===== src/rtl/mips_multicycle_ctrl_pkg.sv =====
// Shared encodings for the multicycle MIPS control path: opcodes, funct codes,
// ALU control codes, FSM states and the per-state control word.
package mips_multicycle_ctrl_pkg;

  localparam int STATE_W = 4;
  localparam int CTL_W   = 4;

  localparam logic [5:0] OP_RTYPE = 6'h00;
  localparam logic [5:0] OP_J     = 6'h02;
  localparam logic [5:0] OP_BEQ   = 6'h04;
  localparam logic [5:0] OP_ADDI  = 6'h08;
  localparam logic [5:0] OP_LW    = 6'h23;
  localparam logic [5:0] OP_SW    = 6'h2B;

  localparam logic [5:0] FN_ADD = 6'h20;
  localparam logic [5:0] FN_SUB = 6'h22;
  localparam logic [5:0] FN_AND = 6'h24;
  localparam logic [5:0] FN_OR  = 6'h25;
  localparam logic [5:0] FN_NOR = 6'h27;
  localparam logic [5:0] FN_SLT = 6'h2A;

  localparam logic [CTL_W-1:0] ALU_AND = 4'b0000;
  localparam logic [CTL_W-1:0] ALU_OR  = 4'b0001;
  localparam logic [CTL_W-1:0] ALU_ADD = 4'b0010;
  localparam logic [CTL_W-1:0] ALU_SUB = 4'b0110;
  localparam logic [CTL_W-1:0] ALU_SLT = 4'b0111;
  localparam logic [CTL_W-1:0] ALU_NOR = 4'b1100;

  localparam logic [1:0] ALUOP_ADD   = 2'b00;
  localparam logic [1:0] ALUOP_SUB   = 2'b01;
  localparam logic [1:0] ALUOP_FUNCT = 2'b10;

  typedef enum logic [STATE_W-1:0] {
    S_FETCH   = 4'd0,
    S_DECODE  = 4'd1,
    S_MEMADR  = 4'd2,
    S_MEMRD   = 4'd3,
    S_MEMWB   = 4'd4,
    S_MEMWR   = 4'd5,
    S_EXECUTE = 4'd6,
    S_ALUWB   = 4'd7,
    S_BRANCH  = 4'd8,
    S_ADDIEX  = 4'd9,
    S_ADDIWB  = 4'd10,
    S_JUMP    = 4'd11
  } state_e;

  // wait_rdy marks FETCH, where the PC and IR writes wait on memory ready.
  typedef struct packed {
    logic       alusrca;
    logic [1:0] alusrcb;
    logic [1:0] pcsrc;
    logic       pcwrite;
    logic       branch;
    logic       iord;
    logic       memwrite;
    logic       irwrite;
    logic       regdst;
    logic       memtoreg;
    logic       regwrite;
    logic       wait_rdy;
    logic       decode;
  } ctl_t;

  function automatic ctl_t ctl_decode(input state_e st);
    ctl_t c;
    c = '0;
    case (st)
      S_FETCH:   begin c.alusrcb = 2'b01; c.irwrite = 1'b1; c.pcwrite = 1'b1; c.wait_rdy = 1'b1; end
      S_DECODE:  begin c.alusrcb = 2'b11; c.decode = 1'b1; end
      S_MEMADR:  begin c.alusrca = 1'b1; c.alusrcb = 2'b10; end
      S_MEMRD:   c.iord = 1'b1;
      S_MEMWB:   begin c.memtoreg = 1'b1; c.regwrite = 1'b1; end
      S_MEMWR:   begin c.iord = 1'b1; c.memwrite = 1'b1; end
      S_EXECUTE: c.alusrca = 1'b1;
      S_ALUWB:   begin c.regdst = 1'b1; c.regwrite = 1'b1; end
      S_BRANCH:  begin c.alusrca = 1'b1; c.pcsrc = 2'b01; c.branch = 1'b1; end
      S_ADDIEX:  begin c.alusrca = 1'b1; c.alusrcb = 2'b10; end
      S_ADDIWB:  c.regwrite = 1'b1;
      S_JUMP:    begin c.pcsrc = 2'b10; c.pcwrite = 1'b1; end
      default:   c = '0;
    endcase
    return c;
  endfunction

  function automatic logic [1:0] aluop_for(input state_e st);
    logic [1:0] op;
    case (st)
      S_EXECUTE: op = ALUOP_FUNCT;
      S_BRANCH:  op = ALUOP_SUB;
      default:   op = ALUOP_ADD;
    endcase
    return op;
  endfunction

  function automatic logic opcode_supported(input logic [5:0] op);
    logic ok;
    case (op)
      OP_RTYPE, OP_J, OP_BEQ, OP_ADDI, OP_LW, OP_SW: ok = 1'b1;
      default:                                       ok = 1'b0;
    endcase
    return ok;
  endfunction

endpackage


===== src/rtl/mips_multicycle_ctrl_alu_decoder.sv =====
// Combinational ALU control decoder: ALUOP plus FUNCT selects the 4-bit ALU code.
module mips_multicycle_ctrl_alu_decoder
  import mips_multicycle_ctrl_pkg::*;
(
  input  logic [1:0]       aluop_i,
  input  logic [5:0]       funct_i,
  output logic [CTL_W-1:0] alu_ctl_o
);

  // Unknown FUNCT falls back to ADD; NAND is never produced.
  always_comb begin
    alu_ctl_o = ALU_ADD;
    case (aluop_i)
      ALUOP_ADD: alu_ctl_o = ALU_ADD;
      ALUOP_SUB: alu_ctl_o = ALU_SUB;
      ALUOP_FUNCT: begin
        case (funct_i)
          FN_ADD:  alu_ctl_o = ALU_ADD;
          FN_SUB:  alu_ctl_o = ALU_SUB;
          FN_AND:  alu_ctl_o = ALU_AND;
          FN_OR:   alu_ctl_o = ALU_OR;
          FN_NOR:  alu_ctl_o = ALU_NOR;
          FN_SLT:  alu_ctl_o = ALU_SLT;
          default: alu_ctl_o = ALU_ADD;
        endcase
      end
      default: alu_ctl_o = ALU_ADD;
    endcase
  end

endmodule


===== src/rtl/mips_multicycle_ctrl.sv =====
// Main control FSM of the multicycle MIPS datapath. Control outputs are registered
// decodes of the next state; write enables are gated by reset and memory ready.
module mips_multicycle_ctrl
  import mips_multicycle_ctrl_pkg::*;
(
  input  logic               clk_i,
  input  logic               rst_i,
  input  logic [5:0]         opcode_i,
  input  logic [5:0]         funct_i,
  input  logic               zero_i,
  input  logic               mem_rdy_i,
  output logic [CTL_W-1:0]   alu_ctl_o,
  output logic               alusrca_o,
  output logic [1:0]         alusrcb_o,
  output logic [1:0]         pcsrc_o,
  output logic               pc_en_o,
  output logic               iord_o,
  output logic               memwrite_o,
  output logic               irwrite_o,
  output logic               regdst_o,
  output logic               memtoreg_o,
  output logic               regwrite_o,
  output logic               illegal_o,
  output logic [STATE_W-1:0] state_o
);

  state_e           state_q, state_d;
  ctl_t             ctl_q, ctl_d;
  logic [CTL_W-1:0] alu_ctl_q, alu_ctl_d;
  logic             rdy_ok;

  // Next-state logic; memory states hold until MEM_RDY.
  always_comb begin
    state_d = state_q;
    case (state_q)
      S_FETCH: begin
        if (mem_rdy_i) state_d = S_DECODE;
        else           state_d = S_FETCH;
      end
      S_DECODE: begin
        case (opcode_i)
          OP_LW, OP_SW: state_d = S_MEMADR;
          OP_RTYPE:     state_d = S_EXECUTE;
          OP_BEQ:       state_d = S_BRANCH;
          OP_ADDI:      state_d = S_ADDIEX;
          OP_J:         state_d = S_JUMP;
          default:      state_d = S_FETCH;
        endcase
      end
      S_MEMADR: begin
        if (opcode_i == OP_LW)      state_d = S_MEMRD;
        else if (opcode_i == OP_SW) state_d = S_MEMWR;
        else                        state_d = S_FETCH;
      end
      S_MEMRD: begin
        if (mem_rdy_i) state_d = S_MEMWB;
        else           state_d = S_MEMRD;
      end
      S_MEMWR: begin
        if (mem_rdy_i) state_d = S_FETCH;
        else           state_d = S_MEMWR;
      end
      S_EXECUTE: state_d = S_ALUWB;
      S_ADDIEX:  state_d = S_ADDIWB;
      S_MEMWB, S_ALUWB, S_BRANCH, S_ADDIWB, S_JUMP: state_d = S_FETCH;
      default:   state_d = S_FETCH;
    endcase
  end

  assign ctl_d = ctl_decode(state_d);

  mips_multicycle_ctrl_alu_decoder u_alu_decoder (
    .aluop_i   (aluop_for(state_d)),
    .funct_i   (funct_i),
    .alu_ctl_o (alu_ctl_d)
  );

  // State register with the control word for the state being entered.
  always_ff @(posedge clk_i) begin
    if (rst_i) begin
      state_q   <= S_FETCH;
      ctl_q     <= ctl_decode(S_FETCH);
      alu_ctl_q <= ALU_ADD;
    end else begin
      state_q   <= state_d;
      ctl_q     <= ctl_d;
      alu_ctl_q <= alu_ctl_d;
    end
  end

  // A FETCH stall must not advance the PC or reload the IR.
  assign rdy_ok = ctl_q.wait_rdy ? mem_rdy_i : 1'b1;

  assign pc_en_o    = ~rst_i & ((ctl_q.pcwrite & rdy_ok) | (ctl_q.branch & zero_i));
  assign irwrite_o  = ~rst_i & ctl_q.irwrite & rdy_ok;
  assign memwrite_o = ~rst_i & ctl_q.memwrite;
  assign regwrite_o = ~rst_i & ctl_q.regwrite;
  assign illegal_o  = ~rst_i & ctl_q.decode & ~opcode_supported(opcode_i);

  assign alu_ctl_o  = alu_ctl_q;
  assign alusrca_o  = ctl_q.alusrca;
  assign alusrcb_o  = ctl_q.alusrcb;
  assign pcsrc_o    = ctl_q.pcsrc;
  assign iord_o     = ctl_q.iord;
  assign regdst_o   = ctl_q.regdst;
  assign memtoreg_o = ctl_q.memtoreg;
  assign state_o    = state_q;

endmodule


===== config.mk =====
export PLATFORM = asap7
export DESIGN_NAME = mips_multicycle_ctrl
export DESIGN_NICKNAME = d
export VERILOG_FILES = /design/src/rtl/mips_multicycle_ctrl_pkg.sv /design/src/rtl/mips_multicycle_ctrl_alu_decoder.sv /design/src/rtl/mips_multicycle_ctrl.sv
export SDC_FILE = /design/constraint.sdc
export NUM_CORES = 1
export LEC_CHECK = 0
export BUFFER_PORTS_ARGS = -buffer_cell BUFx2_ASAP7_75t_R
export CORE_MARGIN = 0.75
export CORE_UTILIZATION = 55
export CORNER = BC
export CTS_BUF_LIST = BUFx4_ASAP7_75t_R
export CTS_CLUSTER_DIAMETER = 25
export DETAILED_ROUTE_END_ITERATION = 6
export PLACE_DENSITY = 0.82
export REMOVE_ABC_BUFFERS = 1
export SYNTH_ARGS = -nofsm -noshare
export SYNTH_HDL_FRONTEND = slang
export SYNTH_SLANG_ARGS = --single-unit

===== constraint.sdc =====
# times in ps, capacitances in fF
create_clock -name clk_i -period 320 [get_ports clk_i]
set_input_delay 64 -clock clk_i [delete_from_list [all_inputs] [get_ports clk_i]]
set_output_delay 64 -clock clk_i [all_outputs]
set_load 5 [all_outputs]

Yosys cells after proc, flatten, opt, wreduce, memory -nomap -nowiden
Cells that the tools add are included.
{ "classes": {"n_addsub": 0, "n_mul": 0, "div": 0, "order_cmp": 0, "n_eq_ne": 29, "shift": 0, "muxes": 24, "bitwise": 12, "n_reduce_logical": 10} }
{ "op_table": {"columns": ["op", "n"], "rows": [
  ["$eq A6 B6 Y1 const B", 7],
  ["$pmux W4 S5", 2],
  ["$pmux W4 S7", 1],
  ["$eq A4 B3 Y1 const B", 6],
  ["$eq A4 B4 Y1 const B", 5],
  ["$eq A4 B2 Y1 const B", 4],
  ["$mux W1", 13],
  ["$mux W3", 4],
  ["$and A1 B1 Y1", 9],
  ["$eq A4 B1 Y1 const B", 2],
  ["$logic_not A4 Y1", 2],
  ["$pmux W2 S2", 2],
  ["$pmux W4 S2", 1],
  ["$reduce_or A2 Y1", 4],
  ["$eq A6 B2 Y1 const B", 1],
  ["$eq A6 B3 Y1 const B", 1],
  ["$eq A6 B4 Y1 const B", 1],
  ["$logic_not A6 Y1", 1],
  ["$pmux W2 S3", 1],
  ["$reduce_or A6 Y1", 1],
  ["$reduce_or A4 Y1", 1],
  ["$reduce_or A3 Y1", 1],
  ["$eq A2 B1 Y1 const B", 1],
  ["$eq A2 B2 Y1 const B", 1],
  ["other kinds (2)", 3]
]} }
{ "totals": {"regBits": 22, "latch_bits": 0, "mem_bits_rw": 0, "romBits": 0, "output_inout_bits": 21, "word_cells": 89, "n_memories": 0} }

Logic depth before layout (Yosys ltp)
Gate-level depths: netlist of run 1.
{ "depth": {"word_depth": 8, "ltp_mapped": 7, "ltp_nobuf": 6} }

By module
From an unflattened synthesis of run 1, not the netlist that was laid out.
{ "hier_totals": {"cells_unflattened": 163, "hier_area_um2": 18.837} }
{ "modules_own_cells": {"columns": ["mod", "n_inst", "cells_each", "area_per_inst_um2", "seq_area_each_um2"], "rows": [
  ["mips_multicycle_ctrl", 1, 143, 17.044, 6.415],
  ["mips_multicycle_ctrl_alu_decoder", 1, 20, 1.793, 0.000]
]} }

Worst setup path before layout of run 1
No wires, ideal clock.
{ "synth_timing": {"path_kind": "in2reg", "start": "input port opcode_i[2]", "end": "register ctl_q (netlist bit alusrca_o)", "t_arrival_ps": 212.3, "slack_ps": 92.6, "stages": 7, "n_path_buf": 1, "path_cell_list": "BUFx6f > OR2x2 > OR5x1 > OA21x2 > NAND3x2 > AND4x1 > OA21x2"} }
{ "synth_between": {"elab_chain_len": 7} }
{ "synth_lines": {"columns": ["item", "line_no", "rtl"], "rows": [
  ["from (decl)", "mips_multicycle_ctrl.sv:8", "input logic [5:0] opcode_i,"],
  ["$eq A6 B6 Y1, on equally long branches", "mips_multicycle_ctrl.sv:41, mips_multicycle_ctrl.sv:51, mips_multicycle_ctrl.sv:52", null],
  ["$reduce_or A2 Y1 / $mux W3 (equally long branches)", "mips_multicycle_ctrl.sv:41, mips_multicycle_ctrl.sv:52", null],
  ["$pmux W4 S5 / $mux W3 (equally long branches)", "mips_multicycle_ctrl.sv:41, mips_multicycle_ctrl.sv:51", null],
  ["$pmux W4 S7 (*)", "mips_multicycle_ctrl.sv:35", "case (state_q)"],
  ["$eq A4 B4 Y1, or another cell as far along", "mips_multicycle_ctrl_pkg.sv:68", "case (st)"],
  ["$reduce_or A4 Y1 (no line) (*)", null, null],
  ["$mux W1 (*)", "mips_multicycle_ctrl_pkg.sv:68", null],
  ["to (signal assigned)", "mips_multicycle_ctrl.sv:82", "ctl_q <= ctl_decode(S_FETCH);"],
  ["to (signal assigned)", "mips_multicycle_ctrl.sv:86", "ctl_q <= ctl_d;"],
  ["to (decl)", "mips_multicycle_ctrl.sv:28", "ctl_t ctl_q, ctl_d;"]
]} }
Every way passes the cells marked *; elsewhere a longest branch is shown, timed or not.
A chain may end at the register's enable or synchronous reset.

Worst setup path in the final report of run 1
{ "layout_timing": {"start": "input port rst_i", "end": "output port irwrite_o"} }
{ "layout_between": {"elab_chain_len": 3} }
{ "layout_lines": {"columns": ["item", "line_no", "rtl"], "rows": [
  ["from (decl)", "mips_multicycle_ctrl.sv:7", "input logic rst_i,"],
  ["$not A1 Y1", "mips_multicycle_ctrl.sv:95", "assign irwrite_o = ~rst_i & ctl_q.irwrite & rdy_ok;"],
  ["$and A1 B1 Y1 (2 in a row)", "mips_multicycle_ctrl.sv:95", null],
  ["to (decl)", "mips_multicycle_ctrl.sv:19", "output logic irwrite_o,"]
]} }
No other way between the ends.

==> results.tsv, run 1 <==
stage	metric	value	unit
worst_setup_path	cp_cell_sequence	BUFx2 > INVx1 > AND3x1 > BUFx2	
logic_synthesis	synth_seq_cells	22	
sta	fmax	4.26	GHz
clock_network	cts_buffers	3	
sta	clock_skew	1.51	ps
sta	slew_violations	0	
final_layout	layout.nets	195	
logic_synthesis	syn-instance-count	150	
power_and_ir_drop	pwr-share-clk	28.4	%
drt	wl_per_cell	1.41	um
floorplan	io_pins	37	
drt	routed_via_density	6.11	
clock_network	clkSinkCount	22	
run_status	status	finished clean	
final_layout	antenna_cells	0	
placement	hpwl	248	um
logic_synthesis	synth.top_cells.by_area	DFFHQNx1, AND3x1, INVx1, NOR2x1, AO21x1	
worst_setup_path	slowest_delay	36	ps
sta	setup_viol	0	
logic_synthesis	yosys.area.top_type	DFFHQNx1	
logic_synthesis	synth-main-ff-cell	DFFHQNx1	
clock_network	cts-root-buf	BUFx4	
power_and_ir_drop	p_switching	49.9	uW
drt	dr.pass1.iters	2	
drt	drtIter0Drc	20	
power_and_ir_drop	ir_drop	0.00575	V
floorplan	core_area	30.6	sq um
logic_synthesis	synth_area	17.8	sq um
sta	finalCritPeriodShare	73.3	%
sta	tightestPinTransition	78.6	ps
floorplan	die_height	7.18	um
floorplan	die_w	7.18	um
worst_setup_path	arrival	171	ps
drt	antenna_left	0	
worst_setup_path	cp_common_cell	BUFx2	
logic_synthesis	synth_common_cells	INVx1, DFFHQNx1, AND3x1, NOR2x1, AO21x1	
clock_network	cts_max_level	1	
worst_setup_path	path_class	in -> out	
sta	hold_viol_final	0	
clock_network	cts_setup_buffers	0	
worst_setup_path	path_max_fanout	13	
logic_synthesis	yosysWarnings	1	
clock_network	cts-resized-gates	0	
sta	layout_min_cycle_time	235	ps
clock_network	cts_tree	built	
grt	grt_pass1_wl	522	um
floorplan	die_area	51.6	sq um
drt	wl	308	um
power_and_ir_drop	powerDensity	9240	nW/um^2
power_and_ir_drop	power_frac_comb	15.9	%
drt	drc	0	
grt	grt_pass1_vias	1291	
logic_synthesis	yosysMostFrequentCell	INVx1	
power_and_ir_drop	p_int	142	uW
worst_setup_path	ff2ff_setup_slack	91	ps
logic_synthesis	ys_types	29	
clock_network	clockBufferDepth	2	
worst_setup_path	cp_slowest_cell	INVx1	
power_and_ir_drop	seq_power_share	55.7	%
grt	grt_max_degree	14	
clock_network	clkLatencyLatePin	39	ps
final_layout	final_area	20.8	sq um
placement	io_buffers	36	
final_layout	multi_input_area	8.88	sq um
grt	grt_use_total	7.82	%
run	cap_violations	0	
clock_network	clk_pin_slew_worst_paths	17	ps
logic_synthesis	synth-async-reset-ratio	0	%
worst_setup_path	worst_ep_required_time	256	ps
power_and_ir_drop	switching_share	26.0	%
logic_synthesis	avgSynthCellArea	0.118	sq um
sta	rsz0062_at_grt	no	
placement	place_area	20.4	sq um
worst_hold_path	min_path_type	in -> reg	
final_layout	seq_area	6.42	sq um
sta	relSlewSlack	75.4	%
logic_synthesis	synth.top_cell.area_share	36.1	%
sta	setup_tns	0	ps
placement	gp_congestion	0.480	
logic_synthesis	ys_seq_area_share	36.1	%
final_layout	layout-drive-gt1-share	38.2	%
floorplan	fp-row-count	20	
clock_network	cts_hold_buf	0	
power_and_ir_drop	p_leak	13.0	nW
drt	dr_total_vias	1331	
worst_setup_path	startpoint_type	primary input	
final_layout	syn_to_final_growth	17.1	%
floorplan	start_util	58.0	%
grt	overflow	0	
worst_setup_path	cp-end-kind	primary output	
final_layout	fillers	171	
metal layers:
metal / wire length (um) / global-route usage, % / vias to the layer above
M5: 13 / 3.07 / 0
M3: 148 / 15.8 / 70
M7: 0 / 0 / -
M2: 121 / 17.4 / 690
M4: 24 / 1.82 / 21
M1: - / - / 550
M6: 0 / 0 / 0
registers in the layout (all words and copies together) (netlist names):
| register | flops |
|---|---|
| ctl_q | 6 |
| alu_ctl_o | 4 |
| state_o | 4 |
| alusrcb_o | 2 |
| pcsrc_o | 2 |
| alusrca_o | 1 |
| iord_o | 1 |
| memtoreg_o | 1 |
| regdst_o | 1 |
through the flow:
step	total power, mW	util (%)	std cells	setup WS [ps]	hold WS (ps)
after detailed placement	0.141	66.8	214	76.6	68.9
after global routing	0.198	68.0	218	80.2	35.6
final	0.192	68.0	218	85.4	37.2
after CTS	0.193	68.0	218	85.7	36.4
after floorplan	0.129	-	138	101	58.7
after global placement	0.141	66.8	214	78.7	68.8
path summary, 6_finish.rpt:
kind / endpoint / start / depth (start not counted)
setup / recovery: irwrite_o / rst_i / 4
hold / removal: alu_ctl_o[3] / funct_i[1] / 2
setup reg to reg: alusrcb_o[1] / state_o[0] / 6
hold reg to reg: memtoreg_o / state_o[3] / 2
cells by family after synthesis:
logic type                synth area share [%]
and+or+nand+nor                           34.6
buffers and inverters                     13.9
AOI/OAI and AO/OA                         13.5
DFF                                       36.1
xor gates and xnor gates                  1.80
worst max-delay path: cells and delay by family:
family	cells	cell delay, ps
AND/OR/NAND/NOR	1	21
buffers and inverters	3	82
cell type report:
class	count	share of cell area (%)
timing repair buffer	36	12.6
sequential	22	30.8
tap	40	5.61
clock inverter	1	0.280
inverter	29	6.52
multi-input combinational	87	42.7
clock buffer	3	1.47
power groups by stage:
stage / Clock [mW] / Sequential (mW) / Combinational (mW)
detailed placement: 0 / 0.111 / 0.0304
global route: 0.0587 / 0.107 / 0.0319
global placement: 0 / 0.111 / 0.0299
floorplan: 0 / 0.111 / 0.0187
finish: 0.0546 / 0.107 / 0.0305
CTS: 0.0552 / 0.107 / 0.0305
placed cells by master, fill, tap and decap left out:
master    instances
NAND2x1           5
INVx5             1
XNOR2x2           2
OAI21x1           1
OR2x2             4
OR5x1             4
BUFx2            36
OA22x2            1
AOI21x1           3
OR4x1             4
INVx1            26
AND4x2            4
INVx2             3
OA211x2           1
AND4x1            5
OA21x2            5
DFFHQNx1         22
AO21x1            9
AO221x1           1
BUFx4             3
NAND3x2           1
NOR2x1           13
AO32x1            2
OR3x4             2
NAND3x1           1
OR3x1             1
AND2x2            5
AND3x1           13
Note: power is estimated with default switching activity, not from simulation.
==> inputs of run 2 (changes only) <==
--- a/config.mk
+++ b/config.mk
@@ -5,6 +5,7 @@
 export SDC_FILE = /design/constraint.sdc
 export NUM_CORES = 1
 export LEC_CHECK = 0
+export ABC_AREA = 1
 export BUFFER_PORTS_ARGS = -buffer_cell BUFx2_ASAP7_75t_R
 export CORE_MARGIN = 0.75
 export CORE_UTILIZATION = 55
@@ -12,7 +13,7 @@
 export CTS_BUF_LIST = BUFx4_ASAP7_75t_R
 export CTS_CLUSTER_DIAMETER = 25
 export DETAILED_ROUTE_END_ITERATION = 6
-export PLACE_DENSITY = 0.82
+export PLACE_DENSITY = 0.81
 export REMOVE_ABC_BUFFERS = 1
 export SYNTH_ARGS = -nofsm -noshare
 export SYNTH_HDL_FRONTEND = slang
==> constraint.sdc (replaced) <==
# times in ps, capacitances in fF
create_clock -name clk_i -period 240 [get_ports clk_i]
set_input_delay 48 -clock clk_i [delete_from_list [all_inputs] [get_ports clk_i]]
set_output_delay 48 -clock clk_i [all_outputs]
set_load 5 [all_outputs]
==> run 2 against run 1 <==
Sequential power is 33% higher. Synthesized cell count increased by 17%. Routed wire length increased by 1.6%. Largest cell class unchanged. Die area grew 12%. Final area rose by 16%. Critical path depth increased by 3. Clock skew up 0.31 ps. First-iteration DRC count fell by 80%. Flip-flop and latch count stayed put. Critical path type unchanged.
==> results.tsv, run 2 <==
stage	metric	value	unit	change
placement	gp_congestion	0.496		+3.3%
drt	wl_per_cell	1.24	um	-12%
sta	fmax	4.63	GHz	
worst_setup_path	worst_ep_required_time	192	ps	-64 ps
final_layout	top_register	ctl_q		
worst_setup_path	path_max_fanout	5		-8
sta	relSlewSlack	78.0	%	+2.6 points
power_and_ir_drop	p_leak	15.2	nW	+17%
logic_synthesis	avgSynthCellArea	0.117	sq um	-1.6%
drt	routed_via_density	5.36		-12%
sta	slew_violations	0		unchanged
placement	hpwl	281	um	+13%
sta	finalCritPeriodShare	90.0	%	
drt	antenna_left	0		unchanged
floorplan	fp-row-count	22		+10%
drt	drtIter0Drc	4		-80%
final_layout	final_util	66.9	%	-1.0 points
grt	grt_max_degree	13		-1
final_layout	antenna_cells	0		unchanged
worst_setup_path	slowest_delay	30	ps	-6 ps
worst_setup_path	cp_common_cell	BUFx2		
drt	dr_total_vias	1350		+1.4%
logic_synthesis	yosysWarnings	1		unchanged
drt	drc	0		unchanged
worst_setup_path	r2r-start	state_o[1]		
worst_setup_path	crit_start	opcode_i[0]		
drt	dr.pass1.iters	4		+2
clock_network	cts_tree	built		
worst_setup_path	arrival	168	ps	-3 ps
floorplan	die_area	57.9	sq um	+12%
final_layout	syn_to_final_growth	17.2	%	
clock_network	clk_pin_slew_worst_paths	17	ps	about the same
worst_setup_path	reg2reg_to	ctl_q[9]		
worst_setup_path	startpoint_type	primary input		
placement	pre_cts_ws	24.4	ps	-52.2 ps
drt	wl	313	um	+1.6%
clock_network	cts_max_level	1		unchanged
sta	setup_tns	0	ps	unchanged
power_and_ir_drop	ir_drop	0.00378	V	-34%
final_layout	largest_register_ffs	6		unchanged
logic_synthesis	yosys.area.top_type	DFFHQNx1		
sta	hold_viol_final	0		unchanged
clock_network	clockBufferDepth	2		unchanged
sta	tightestPinTransition	70.4	ps	-8.23 ps
logic_synthesis	synth.top_cell.area_share	31.3	%	-4.8 points
floorplan	die_w	7.61	um	+5.9%
grt	grt_pass1_vias	1393		+7.9%
sta	rsz0062_at_grt	no		
logic_synthesis	synth_common_cells	INVx1, NAND2x1, DFFHQNx1, NOR2x1, OAI21x1		
grt	grt_use_total	7.59	%	-0.23 points
logic_synthesis	ys_types	30		+3.4%
final_layout	fillers	202		+18%
grt	overflow	0		unchanged
floorplan	io_pins	37		unchanged
worst_setup_path	ff2ff_setup_slack	36	ps	-55 ps
logic_synthesis	syn-instance-count	176		+17%
clock_network	cts_buffers	3		unchanged
floorplan	die_height	7.61	um	+5.9%
logic_synthesis	synth-async-reset-ratio	0	%	unchanged
worst_setup_path	setup.worst_path.end	illegal_o		
placement	io_buffers	36		unchanged
final_layout	final_cell_mix	BUFx2, INVx1, NAND2x1, DFFHQNx1, NOR2x1		
grt	grt_pass1_wl	559	um	+7.1%
final_layout	layout.nets	225		+15%
clock_network	clkSinkCount	22		unchanged
logic_synthesis	synth_seq_cells	22		unchanged
worst_setup_path	ff2ff_path_depth	10		+4
sta	clock_skew	1.82	ps	+0.312 ps
logic_synthesis	synth_area	20.5	sq um	+15%
power_and_ir_drop	powerDensity	10900	nW/um^2	+18%
worst_setup_path	cp-end-kind	primary output		
sta	setup_viol	0		unchanged
sta	layout_min_cycle_time	216	ps	
run	cap_violations	0		unchanged
final_layout	final_common_cell	BUFx2		
logic_synthesis	yosysMostFrequentCell	INVx1		
clock_network	clkLatencyLatePin	39	ps	about the same
worst_setup_path	worst-path-buf-inv	3		unchanged
clock_network	cts_hold_buf	0		unchanged
worst_hold_path	min_path_type	in -> reg		
worst_setup_path	cpLargestDelayFamily	simple AND/OR/NAND/NOR gates		
clock_network	cts-root-buf	BUFx4		
power_and_ir_drop	power	263	uW	+37%
final_layout	layout-drive-gt1-share	35.1	%	-3.1 points
worst_setup_path	cp_cell_sequence	BUFx2 > NOR2x2 > NAND2x2 > NOR2x1 > INVx1 > AND5x1 > BUFx2		
clock_network	cts-resized-gates	0		unchanged
worst_setup_path	cp_slowest_cell	AND5x1		
logic_synthesis	ys_seq_area_share	31.3	%	-4.8 points
logic_synthesis	synth-main-ff-cell	DFFHQNx1		
worst_setup_path	path_class	in -> out		
run_status	status	finished clean		
clock_network	cts_setup_buffers	0		unchanged
worst_setup_path	crit_cells	7		+3
logic_synthesis	synth.top_cells.by_area	DFFHQNx1, NAND2x1, NOR2x1, INVx1, NOR2x2		
floorplan	core_area	35.9	sq um	+17%
floorplan	start_util	57.1	%	-0.95 points
sta	worst_slack	24.0	ps	-61.3 ps
run 2: cell count changes after synthesis, sizes merged, moves of 4 or more:
cell	previous run	this run
OAI21	1	10
NOR2	13	28
AO21	9	4
OA21	5	1
NAND2	5	30
AND3	13	7
INV	29	42
AND4	9	0
run 2: worst min path at each step:
stage / startpoint / end / slack (ps) / cells past startpoint
after floorplan: rst_i / iord_o / 44 / 1
after global placement: funct_i[1] / alu_ctl_o[3] / 67 / 3
after detailed placement: funct_i[1] / alu_ctl_o[3] / 68 / 3
after CTS: funct_i[1] / alu_ctl_o[3] / 24 / 3
after global routing: funct_i[1] / alu_ctl_o[3] / 25 / 3
final: funct_i[1] / alu_ctl_o[3] / 25 / 3
run 2: layer usage:
layer / up-vias / GRT usage (%) / routed length [um]
M7: - / 0 / 0
M6: 0 / 0 / 0
M5: 0 / 4.36 / 19
M4: 22 / 2.03 / 16
M3: 53 / 16.1 / 154
M2: 688 / 14.5 / 122
M1: 587 / - / -
run 2: cells by family (layout without fill, tap and decap cells):
kind of cell,count (synthesis),in the layout,synth area share [%]
AOI/OAI and AO/OA,21,21,11.6
and+or+nand+nor,82,82,42.9
DFF,22,22,31.3
buffers and inverters,51,83,14.3
run 2: area by class of cell:
class	instances	area (sq um)	share of cell area, %
Sequential cell	22	6.42	26.7
Multi-Input combinational cell	103	11.2	46.5
Timing Repair Buffer	37	2.71	11.3
Clock buffer	3	0.306	1.27
Inverter	42	2.10	8.73
Tap cell	44	1.28	5.34
Clock inverter	1	0.0583	0.243
run 2: per-stage QoR:
stage,cells,instance area [sq um],hold slack [ps]
detailed placement,248,23.7,67.5
global placement,248,23.7,67.4
floorplan,167,19.7,43.8
global route,252,24.0,24.6
CTS,252,24.0,24.1
finish,252,24.0,24.8
run 2: where the power goes:
part / internal (mW) / switching [mW] / total [mW]
sequential: 0.140 / 0.00213 / 0.142
clock: 0.0315 / 0.0424 / 0.0739
combinational: 0.0159 / 0.0307 / 0.0466
run 2: worst min-delay path: stages:
cell	delay, ps
BUFx2	12
NAND2x1	9
NOR2x1	7
